### src/rtl/mbist_sequencer.sv
// Memory-BIST sequencer: walks the selected memory types, drives the March C decoder
// and gathers per-memory fail/timeout results into one pass/fail verdict per session.
module mbist_sequencer #(
   parameter int ADDR_WIDTH = 16,
   parameter int NUM_MEM    = 8,
   parameter int TIMEOUT_W  = 24
) (
   input  logic                  clk,
   input  logic                  rst,
   input  logic                  bist_start,
   input  logic                  bist_abort,
   input  logic [NUM_MEM-1:0]    mem_mask,
   input  logic                  cfg_error_exceed_ignore,
   input  logic [ADDR_WIDTH-1:0] cfg_allowable_faulty,
   output logic                  marchc_en,
   output logic [4:0]            memtype,
   output logic                  error_exceed_ignore,
   output logic [ADDR_WIDTH-1:0] allowable_faulty,
   input  logic                  error,
   input  logic                  force_terminate,
   input  logic                  marchc_complete,
   output logic                  bist_busy,
   output logic                  bist_done,
   output logic                  bist_pass,
   output logic [NUM_MEM-1:0]    fail_map,
   output logic [NUM_MEM-1:0]    timeout_map
);

   // state   | meaning
   // IDLE    | waiting for bist_start
   // SELECT  | scanning the mask for the next memory at idx
   // RUN     | decoder enabled on memtype idx, watchdog counting
   // RELEASE | one-cycle enable gap so the decoder re-arms
   // DONE    | one-cycle verdict pulse
   typedef enum logic [2:0] {S_IDLE, S_SELECT, S_RUN, S_RELEASE, S_DONE} state_t;

   localparam logic [4:0]           LAST_IDX = 5'(NUM_MEM - 1);
   // The watchdog fires on the increment that would make it all-ones.
   localparam logic [TIMEOUT_W-1:0] WD_LAST  = {{(TIMEOUT_W-1){1'b1}}, 1'b0};

   state_t                 state, next_state;
   logic [4:0]             idx;
   logic [TIMEOUT_W-1:0]   watchdog;
   logic [NUM_MEM-1:0]     mask_q;
   logic [NUM_MEM-1:0]     sel_hot;
   logic                   mask_hit, is_last, wd_expire, run_flag, run_exit, abort_now;

   assign sel_hot   = NUM_MEM'(1) << idx;
   assign mask_hit  = |(mask_q & sel_hot);
   assign is_last   = (idx == LAST_IDX);
   assign wd_expire = (state == S_RUN) && (watchdog == WD_LAST);
   assign run_flag  = (state == S_RUN) && (error | force_terminate | wd_expire);
   assign run_exit  = force_terminate | marchc_complete | wd_expire;
   assign abort_now = bist_abort && (state inside {S_SELECT, S_RUN, S_RELEASE});

   always_ff @(posedge clk or posedge rst) begin
      if (rst) state <= S_IDLE;
      else     state <= next_state;
   end

   always_comb begin
      next_state = state;
      case (state)
         S_IDLE:    if (bist_start) next_state = S_SELECT;
         S_SELECT: begin
            if (bist_abort)    next_state = S_DONE;
            else if (mask_hit) next_state = S_RUN;
            else if (is_last)  next_state = S_DONE;
         end
         S_RUN: begin
            if (bist_abort)    next_state = S_DONE;
            else if (run_exit) next_state = S_RELEASE;
         end
         S_RELEASE: begin
            if (bist_abort || is_last) next_state = S_DONE;
            else                       next_state = S_SELECT;
         end
         S_DONE:    next_state = S_IDLE;
         default:   next_state = S_IDLE;
      endcase
   end

   always_ff @(posedge clk or posedge rst) begin
      if (rst) begin
         idx                 <= '0;
         watchdog            <= '0;
         mask_q              <= '0;
         marchc_en           <= 1'b0;
         memtype             <= '0;
         error_exceed_ignore <= 1'b0;
         allowable_faulty    <= '0;
         bist_busy           <= 1'b0;
         bist_done           <= 1'b0;
         bist_pass           <= 1'b0;
         fail_map            <= '0;
         timeout_map         <= '0;
      end else begin
         marchc_en <= (next_state == S_RUN);
         bist_busy <= (next_state != S_IDLE);
         bist_done <= (next_state == S_DONE);
         case (state)
            S_IDLE: begin
               if (bist_start) begin
                  mask_q              <= mem_mask;
                  error_exceed_ignore <= cfg_error_exceed_ignore;
                  allowable_faulty    <= cfg_allowable_faulty;
                  fail_map            <= '0;
                  timeout_map         <= '0;
                  bist_pass           <= 1'b0;
                  idx                 <= '0;
               end
            end
            S_SELECT: begin
               if (next_state == S_RUN) begin
                  memtype  <= idx;
                  watchdog <= '0;
               end else if (next_state == S_SELECT) begin
                  idx <= idx + 1'b1;
               end
            end
            S_RUN: begin
               watchdog <= watchdog + 1'b1;
               if (run_flag)  fail_map    <= fail_map | sel_hot;
               if (wd_expire) timeout_map <= timeout_map | sel_hot;
            end
            S_RELEASE: begin
               if (next_state == S_SELECT) idx <= idx + 1'b1;
            end
            default: ;
         endcase
         // DONE is only entered from the walk states; an abort there forces a fail.
         if (next_state == S_DONE)
            bist_pass <= !abort_now && (fail_map == '0);
      end
   end

endmodule

### config.mk
export PLATFORM = ihp-sg13g2
export DESIGN_NAME = mbist_sequencer
export DESIGN_NICKNAME = d
export VERILOG_FILES = /design/src/rtl/mbist_sequencer.sv
export SDC_FILE = /design/constraint.sdc
export NUM_CORES = 1
export LEC_CHECK = 0
export BUFFER_PORTS_ARGS = -buffer_cell sg13g2_buf_2
export CORE_UTILIZATION = 60
export CTS_BUF_LIST = sg13g2_buf_4 sg13g2_buf_8 sg13g2_buf_16
export DETAILED_ROUTE_END_ITERATION = 7
export PLACE_DENSITY_LB_ADDON = 0.15
export SYNTH_ARGS = -nofsm -noshare
export SYNTH_HDL_FRONTEND = slang
export SYNTH_SLANG_ARGS = --single-unit
export TNS_END_PERCENT = 5
### constraint.sdc
create_clock -name clk -period 5.45 [get_ports clk]
set_clock_uncertainty 0.1 [all_clocks]
set_input_delay 1.635 -clock clk [delete_from_list [all_inputs] [get_ports clk]]
set_output_delay 1.635 -clock clk [all_outputs]
set_load 0.05 [all_outputs]
==> flow_metrics.tcl, run 1 <==
set metrics [dict create \
    clock.fmax_ghz 0.383 \
    status "finished, violations left" \
    hp-class "reg -> reg" \
    n_antenna_cell 0 \
    wl_um 12200 \
    cts_hold_buffers 0 \
    path_cells "buf_2, inv_1, buf_1, buf_1, buf_1, buf_1" \
    clkLatencyLatePin_ns 0.45 \
    grt_pass1_vias 3069 \
    grt_pass1_wl_um 19600 \
    io_buffers 73 \
    yosysSeqAreaShare 0.579 \
    clk_pin_slew_ns 0.03 \
    clock_sinks 81 \
    cts-buffers-inserted 17 \
    required_ns 5.62 \
    via_per_inst 6.16 \
    initial_utilization 0.630 \
    cp_slowest_cell "buf_1" \
    critPathMaxStageDelay_ns 0.25 \
    finalCritPeriodShare 0.479 \
    grtUsageTotal 0.0864 \
    synth_area_leaders "dfrbpq_1 58%, mux2_1 9.3%, nor2_1 4.8%, o21ai_1 4.4%, a21oi_1 4.1%" \
    wl_per_cell_um 25.8 \
    post_cts_resized 0 \
    die_area_sq_um 20100 \
    drt_iter0_drc 177 \
    final_layout_size_suffix_gt1_frac 0.213 \
    seqCellArea_sq_um 3970 \
    violations "fanout limit" \
    cp_common_cell "buf_1" \
    areaGrowthSynthToFinish_pct 22.1 \
    place_area_sq_um 7540 \
    overflow 0 \
    gp_congestion 0.507 \
    num_vias 2922 \
    synth.net_count 389 \
    rsz0062_at_grt "no" \
    cts_tree "built" \
    ys_types 35 \
    vdd_drop_max_mv 3.45 \
    route.detailed.drc 0 \
    cts_root_buffer "buf_4" \
    path_class "in -> async" \
    design_area_sq_um 8360 \
    clockBufferDepth 2 \
    worst_slew_margin_rel 0.821 \
    critical_path.max_fanout 8 \
    min_period_ns 2.61 \
    hold_viol_final 0 \
    synth_top_area_frac 0.579 \
    drv_fanout 1 \
    maxCapViolCount 0 \
    filler_cell_count 448 \
    dpl.hpwl_um 9480 \
    finalSetupViolations 0 \
    ys_seq_elements 81 \
    crit_buf_inv 6 \
    tns_ns 0 \
    worstPathArrival_ns 2.78 \
    powerDensity_nw_per_um2 299 \
    dieWidth_um 142 \
    row_count 27 \
    drt_pass1_iterations 4 \
    synth.avg_cell_area_sq_um 19.2 \
    ant_nets 0 \
    finalMaxSlewViolations 0 \
    yosysTopAreaCell "dfrbpq_1" \
    p_leak_nw 218 \
    grt_max_degree 17 \
    cts_setup_buffers 0 \
    htreeDepth 4 \
    holdPathStages 1 \
    core_area_sq_um 10900 \
    syn_area_sq_um 6850 \
    cp-start-kind "input port" \
    tightest_slew_ns 0.450 \
    synth_warnings 1 \
    die_h_um 142 \
    pin_count 74 \
    path_delay_family "buffers and inverters" \
    cp.depth 6 \
    multi_input_area_sq_um 2680 \
    antenna_found_initial 0 \
    nets 493 \
    r2r_cells 10 \
    taps 0 \
    synth_cells 357 \
    cp-end-kind "asynchronous set/reset pin" \
]
layout make-up:
| cell class | count | share of cell area |
|---|---|---|
| flip-flops and latches | 81 | 0.474 |
| clock inverters | 15 | 0.00976 |
| clock buffers | 17 | 0.0885 |
| multi-input cells | 255 | 0.321 |
| inverters | 6 | 0.00390 |
| repair buffers | 100 | 0.103 |
layer usage:
layer	track usage	vias to the layer above	wire length, um
Metal4	0.000461	4	252
Metal2	0.206	1318	6280
Metal3	0.145	58	5660
Metal1	-	1542	-
Metal5	0	-	27
path summary, 6_finish.rpt:
check                                       start                  endpoint  slack, ns
max in group clk              bist_done$_DFF_PP0_                 bist_done       2.84
min reg2reg                memtype[3]$_DFFE_PP0P_    memtype[3]$_DFFE_PP0P_       0.17
min                        memtype[3]$_DFFE_PP0P_    memtype[3]$_DFFE_PP0P_       0.17
min in group asynchronous                     rst       bist_busy$_DFF_PP0_       1.43
max reg2reg                    idx[1]$_DFFE_PP0P_  watchdog[10]$_DFFE_PP0P_       3.37
max                                           rst   fail_map[2]$_DFFE_PP0P_       2.84
power by group:
group          internal (mW)  switching (mW)
clock                  0.456           0.193
combinational          0.230           0.388
sequential              1.12           0.113
state kept, by name, indices dropped and copies added, names as in the netlist:
signal	cells
state	2
memtype	5
bist_done	1
bist_pass	1
error_exceed_ignore	1
mask_q	8
allowable_faulty	16
idx	5
fail_map	8
timeout_map	8
marchc_en	1
bist_busy	1
watchdog	24
through the flow:
stage                     hold WS [ns]  power [mW]  setup slack, ns  utilization  instances
after global placement           0.164        1.84             2.40        0.694        442
after detailed placement         0.168        1.86             2.36        0.694        442
final                            0.172        2.50             2.84        0.769        474
after CTS                        0.178        2.51             2.82        0.769        474
after floorplan                  0.168        1.69             2.10            -        357
after global routing             0.190        2.61             2.74        0.769        474
cell usage after synthesis:
| library cell | instances |
|---|---|
| a21o_1 | 5 |
| a21oi_1 | 31 |
| a21oi_2 | 4 |
| a221oi_1 | 1 |
| a22oi_1 | 2 |
| and2_1 | 6 |
| and3_1 | 4 |
| and4_1 | 1 |
| and4_2 | 1 |
| buf_1 | 9 |
| buf_2 | 1 |
| buf_4 | 3 |
| buf_8 | 2 |
| dfrbpq_1 | 81 |
| inv_1 | 6 |
| mux2_1 | 35 |
| nand2_1 | 20 |
| nand2_2 | 1 |
| nand2b_1 | 3 |
| nand3_1 | 24 |
| nand3b_1 | 3 |
| nand4_1 | 8 |
| nor2_1 | 45 |
| nor2_2 | 1 |
| nor2b_1 | 3 |
| nor2b_2 | 2 |
| nor3_1 | 6 |
| nor3_2 | 1 |
| nor4_1 | 4 |
| nor4_2 | 1 |
| o21ai_1 | 33 |
| or2_1 | 4 |
| or3_1 | 1 |
| xnor2_1 | 1 |
| xor2_1 | 4 |
cells by family after synthesis:
kind of cell,Yosys count,share of synthesized area
XOR/XNOR,5,0.0106
buffers and inverters,21,0.0289
AO/OA/AOI/OAI,76,0.108
multiplexers,35,0.0927
flip-flops,81,0.579
AND/OR/NAND/NOR,139,0.181
worst register-to-register path, delay by kind of cell (launching register included):
kind,cells,stage delay [ns]
AO/OA/AOI/OAI,3,0.40
buffers and inverters,4,0.70
flip-flops,1,0.22
AND/OR/NAND/NOR,3,0.52
cells in the final DEF, fill, tap and decap left out, types with 2 or more instances in the layout:
master and count:
nand2b_1 3, nor2b_2 2, inv_1 21, or2_1 4, a22oi_1 2, buf_2 73
nand4_1 8, nand3b_1 3, dfrbpq_1 81, mux2_1 35, buf_1 27, xor2_1 4
nor2b_1 3, and2_1 6, nand2_1 20, nand3_1 24, a21o_1 5, nor2_1 45
and3_1 4, nor3_1 6, o21ai_1 33, a21oi_1 31, buf_16 16, nor4_1 4
a21oi_2 4
No activity file was read; power rests on OpenSTA's default activity.
==> inputs of run 2 (changes only) <==
CORE_UTILIZATION = 55   (was 60)
clock period = 2.7 ns   (was 5.45 ns; I/O delays follow)
==> flow_metrics.tcl, run 2 (synthesis gave the netlist of run 1 again) <==
set metrics [dict create \
    ant_nets 0 \
    cts_tree "built" \
    pwr-share-seq 0.490 \
    holdWs_ns 0.171 \
    num_vias 2964 \
    dr_wl_metal4_um 282 \
    power.share.combinational 0.248 \
    row_count 29 \
    dieWidth_um 147 \
    status "finished, violations left" \
    clock.fmax_ghz 0.520 \
    route.metal3.wl_um 5090 \
    clk_pin_slew_ns 0.04 \
    powerDensity_nw_per_um2 602 \
    rsz0062_at_grt "no" \
    required_ns 2.95 \
    final_cell_mix "81 x dfrbpq_1, 73 x buf_2, 45 x nor2_1, 35 x mux2_1, 33 x o21ai_1" \
    tightest_slew_ns 0.455 \
    finalCritPeriodShare 0.712 \
    die_area_sq_um 21500 \
    pre_cts_ws_ns 0.763 \
    largest_reg_flops 24 \
    cts_root_buffer "buf_4" \
    nets 497 \
    io_buffers 73 \
    min_period_ns 1.92 \
    ff2ff_setup_slack_ns 0.78 \
    n_antenna_cell 0 \
    p_switching_mw 1.40 \
    cp-start-kind "register" \
    seqCellArea_sq_um 3970 \
    die_h_um 147 \
    path_class "reg -> reg" \
    final_common_cell "dfrbpq_1" \
    worst_slew_margin_rel 0.819 \
    internal_power_mw 3.65 \
    initial_utilization 0.564 \
    tns_ns 0 \
    post-route-util 0.691 \
    taps 0 \
    hp-class "reg -> reg" \
    wl_per_cell_um 26.2 \
    post_cts_resized 0 \
    metal2Wirelength_um 7140 \
    grt_pass1_vias 3003 \
    areaGrowthSynthToFinish_pct 22.5 \
    worstPathArrival_ns 2.17 \
    crit_start "idx[1]$_DFFE_PP0P_" \
    clockBufferDepth 2 \
    grt_max_degree 17 \
    multi_input_area_sq_um 2680 \
    drv_fanout 1 \
    violations "fanout limit" \
    via_per_inst 6.20 \
    cts_setup_buffers 0 \
    clock_sinks 81 \
    route.detailed.drc 0 \
    vdd_drop_max_mv 10.9 \
    pin_count 74 \
    swShare 0.278 \
    cp-end-kind "register" \
    antenna_found_initial 0 \
    p_leak_nw 291 \
    grt_pass1_wl_um 19500 \
    min_from "memtype[4]$_DFFE_PP0P_" \
    cts-buffers-inserted 17 \
    overflow 0 \
    final_layout_size_suffix_gt1_frac 0.211 \
    wl_um 12500 \
    core_area_sq_um 12200 \
    maxCapViolCount 0 \
    finalMaxSlewViolations 0 \
    clkLatencyLatePin_ns 0.46 \
    dpl.hpwl_um 9560 \
    filler_cell_count 580 \
    finalSetupViolations 0 \
    htreeDepth 4 \
    hold_viol_final 0 \
    drt_iter0_drc 181 \
    setup_slack_ns 0.777 \
    grtUsageTotal 0.0816 \
    drt_pass1_iterations 4 \
    clockPowerShare 0.262 \
    critical_path.max_fanout 8 \
    top_register "watchdog" \
    cts_hold_buffers 0 \
    gp_congestion 0.535 \
    top_regs "watchdog x24, allowable_faulty x16" \
    r2r-start "idx[1]$_DFFE_PP0P_" \
]
-- run 2: area by class of cell --
| class | instances | share of cell area |
|---|---|---|
| clock inverter | 15 | 0.00973 |
| clock buffer | 17 | 0.0882 |
| timing repair buffer | 104 | 0.106 |
| inverter | 6 | 0.00389 |
| sequential | 81 | 0.473 |
| multi-input combinational | 255 | 0.320 |
-- run 2: final timing paths --
path,depth (start not counted),endpoint
max in group asynchronous,4,timeout_map[3]$_DFFE_PP0P_
worst max-delay path,8,idx[1]$_DFFE_PP0P_
worst max register to register,8,idx[1]$_DFFE_PP0P_
min in group asynchronous,2,marchc_en$_DFF_PP0_
worst min register to register,1,memtype[4]$_DFFE_PP0P_
worst min-delay path,1,memtype[4]$_DFFE_PP0P_
-- run 2: metrics by stage --
stage | instances | power, mW | area, sq um
2_1_floorplan | 357 | 3.41 | 6850
3_3_place_gp | 446 | 3.71 | 7570
3_5_place_dp | 446 | 3.75 | 7570
4_1_cts | 478 | 5.08 | 8390
5_1_grt | 478 | 5.26 | 8390
6_report | 478 | 5.05 | 8390
-- run 2: critical path, stage by stage, from the launching register on --
cell and delay [ns]:
dfrbpq_1 0.22, buf_1 0.18, buf_1 0.19, nor2_1 0.06
nand3_1 0.05, nand4_1 0.40, a22oi_1 0.29, mux2_1 0.22
a21o_1 0.10
-- run 2: power by group through the flow --
stage	logic, mW	clock network, mW	registers (mW)
after floorplan	0.628	0	2.78
after global placement	1.23	0	2.48
after detailed placement	1.25	0	2.50
after CTS	1.26	1.34	2.48
after global routing	1.34	1.40	2.52
final	1.25	1.32	2.48
-- run 2: per-layer routing --
metal   up-vias  track usage  share of wire
Metal5        -            0              0
Metal4        0     0.000861          0.023
Metal1     1561            -              -
Metal2     1337        0.220           0.57
Metal3       66        0.118           0.41
==> inputs of run 3 (changes only) <==
CORE_UTILIZATION = 50   (was 55)
clock period = 1.7 ns   (was 2.7 ns; I/O delays follow)
==> flow_metrics.tcl, run 3 (synthesis gave the netlist of run 1 again) <==
set metrics [dict create \
    pin_count 74 \
    crit_start "watchdog[16]$_DFFE_PP0P_" \
    powerDensity_nw_per_um2 945 \
    vdd_drop_max_mv 23.6 \
    holdWs_ns 0.139 \
    finalMaxSlewViolations 0 \
    r2r_cells 6 \
    required_ns 1.93 \
    cts-buffers-inserted 17 \
    clock.fmax_ghz 0.646 \
    pre_cts_ws_ns 0.137 \
    die_area_sq_um 23100 \
    p_switching_mw 2.23 \
    place_inst 462 \
    worst_slew_margin_rel 0.869 \
    multi_input_area_sq_um 2680 \
    critical_path.max_fanout 8 \
    maxCapViolCount 0 \
    via_per_inst 6.16 \
    cp-end-kind "register" \
    num_vias 3045 \
    final_cell_mix "84 x buf_2, 81 x dfrbpq_1, 45 x nor2_1, 36 x buf_1, 35 x mux2_1" \
    min_period_ns 1.55 \
    n_antenna_cell 0 \
    path_cells "and4_2, and3_1, nand4_1, a21oi_2, a21oi_1, nor2_1" \
    final_common_cell "buf_2" \
    drv_fanout 1 \
    p_leak_nw 353 \
    critPathMaxStageDelay_ns 0.26 \
    initial_utilization 0.518 \
    hp-class "in -> reg" \
    core_area_sq_um 13200 \
    post-route-util 0.645 \
    grt_pass1_wl_um 20700 \
    hold_viol_final 0 \
    wl_um 12600 \
    cts_tree "built" \
    status "finished, violations left" \
    clock_sinks 81 \
    top_regs "watchdog x24, allowable_faulty x16" \
    finalSetupViolations 0 \
    place_area_sq_um 7710 \
    violations "fanout limit" \
    cts_setup_buffers 0 \
    top_register "watchdog" \
    clk_pin_slew_ns 0.04 \
    die_h_um 152 \
    clockPowerShare 0.260 \
    grt_max_degree 17 \
    final_layout_size_suffix_gt1_frac 0.229 \
    worstPathArrival_ns 1.78 \
    cts_hold_buffers 0 \
    finalCritPeriodShare 0.910 \
    grt_pass1_vias 3182 \
    tightest_slew_ns 0.330 \
    largest_reg_flops 24 \
    crit_buf_inv 0 \
    gp_congestion 0.524 \
    internal_power_mw 5.84 \
    clockBufferDepth 2 \
    power.share.combinational 0.254 \
    ff2ff_setup_slack_ns 0.15 \
    taps 0 \
    dpl.hpwl_um 9670 \
    setup_slack_ns 0.152 \
    design_area_sq_um 8530 \
    areaGrowthSynthToFinish_pct 24.6 \
    r2r_end "timeout_map[4]$_DFFE_PP0P_" \
    endpoint "timeout_map[4]$_DFFE_PP0P_" \
    cp.depth 6 \
    p_total_mw 8.07 \
    cts_root_buffer "buf_4" \
    htreeDepth 4 \
    cp_slowest_cell "nand4_1" \
    clkLatencyLatePin_ns 0.46 \
    tns_ns 0 \
    rsz0062_at_grt "no" \
    overflow 0 \
    dieWidth_um 152 \
    layoutNonFillerInstCount 494 \
    nets 513 \
    grtUsageTotal 0.0776 \
    swShare 0.276 \
    antenna_found_initial 0 \
    drt_iter0_drc 188 \
    cp-start-kind "register" \
    route.detailed.drc 0 \
    post_cts_resized 0 \
    path_delay_family "simple AND/OR/NAND/NOR gates" \
    row_count 30 \
    filler_cell_count 652 \
    drt_pass1_iterations 4 \
    pwr-share-seq 0.486 \
    ant_nets 0 \
    wl_per_cell_um 25.6 \
    r2r-start "watchdog[16]$_DFFE_PP0P_" \
    io_buffers 73 \
    path_class "reg -> reg" \
    seqCellArea_sq_um 3970 \
]
[run 3: cell count changes in the layout (fill, tap and decap cells not counted)]
cell   change
buf_1      +5
inv_1      -1
buf_2     +11
inv_2      +1
[run 3: worst reg2reg max path, stage by stage (launching register included)]
cell and delay, ns:
dfrbpq_1 0.23, and4_2 0.23, and3_1 0.17, nand4_1 0.26, a21oi_2 0.25, a21oi_1 0.11
nor2_1 0.07
[run 3: worst min-delay path by stage]
stage	from	to	slack, ns	cells after the start
2_1_floorplan	watchdog[19]$_DFFE_PP0P_	watchdog[19]$_DFFE_PP0P_	0.17	1
3_3_place_gp	memtype[4]$_DFFE_PP0P_	memtype[4]$_DFFE_PP0P_	0.16	1
3_5_place_dp	memtype[3]$_DFFE_PP0P_	memtype[3]$_DFFE_PP0P_	0.17	1
4_1_cts	cfg_allowable_faulty[5]	allowable_faulty[5]$_DFFE_PP0P_	0.12	2
5_1_grt	cfg_allowable_faulty[6]	allowable_faulty[6]$_DFFE_PP0P_	0.11	2
6_report	mem_mask[1]	mask_q[1]$_DFFE_PP0P_	0.14	2
[run 3: power by group through the flow]
stage,clock (mW),combinational [mW],sequential (mW)
floorplan,0,0.997,4.41
global placement,0,2.03,3.94
detailed placement,0,2.05,3.95
CTS,2.13,2.06,3.93
global route,2.23,2.21,4.00
finish,2.10,2.05,3.92
[run 3: cell type report]
class / count / share of cell area
sequential: 81 / 0.465
multi-input combinational: 255 / 0.315
timing repair buffer: 120 / 0.120
clock buffer: 17 / 0.0868
clock inverter: 15 / 0.00957
inverter: 6 / 0.00404
[run 3: layer usage]
layer / wire length [um] / global-route usage
Metal5: 13 / 0
Metal2: 6860 / 0.205
Metal4: 366 / 0.000786
Metal3: 5390 / 0.116
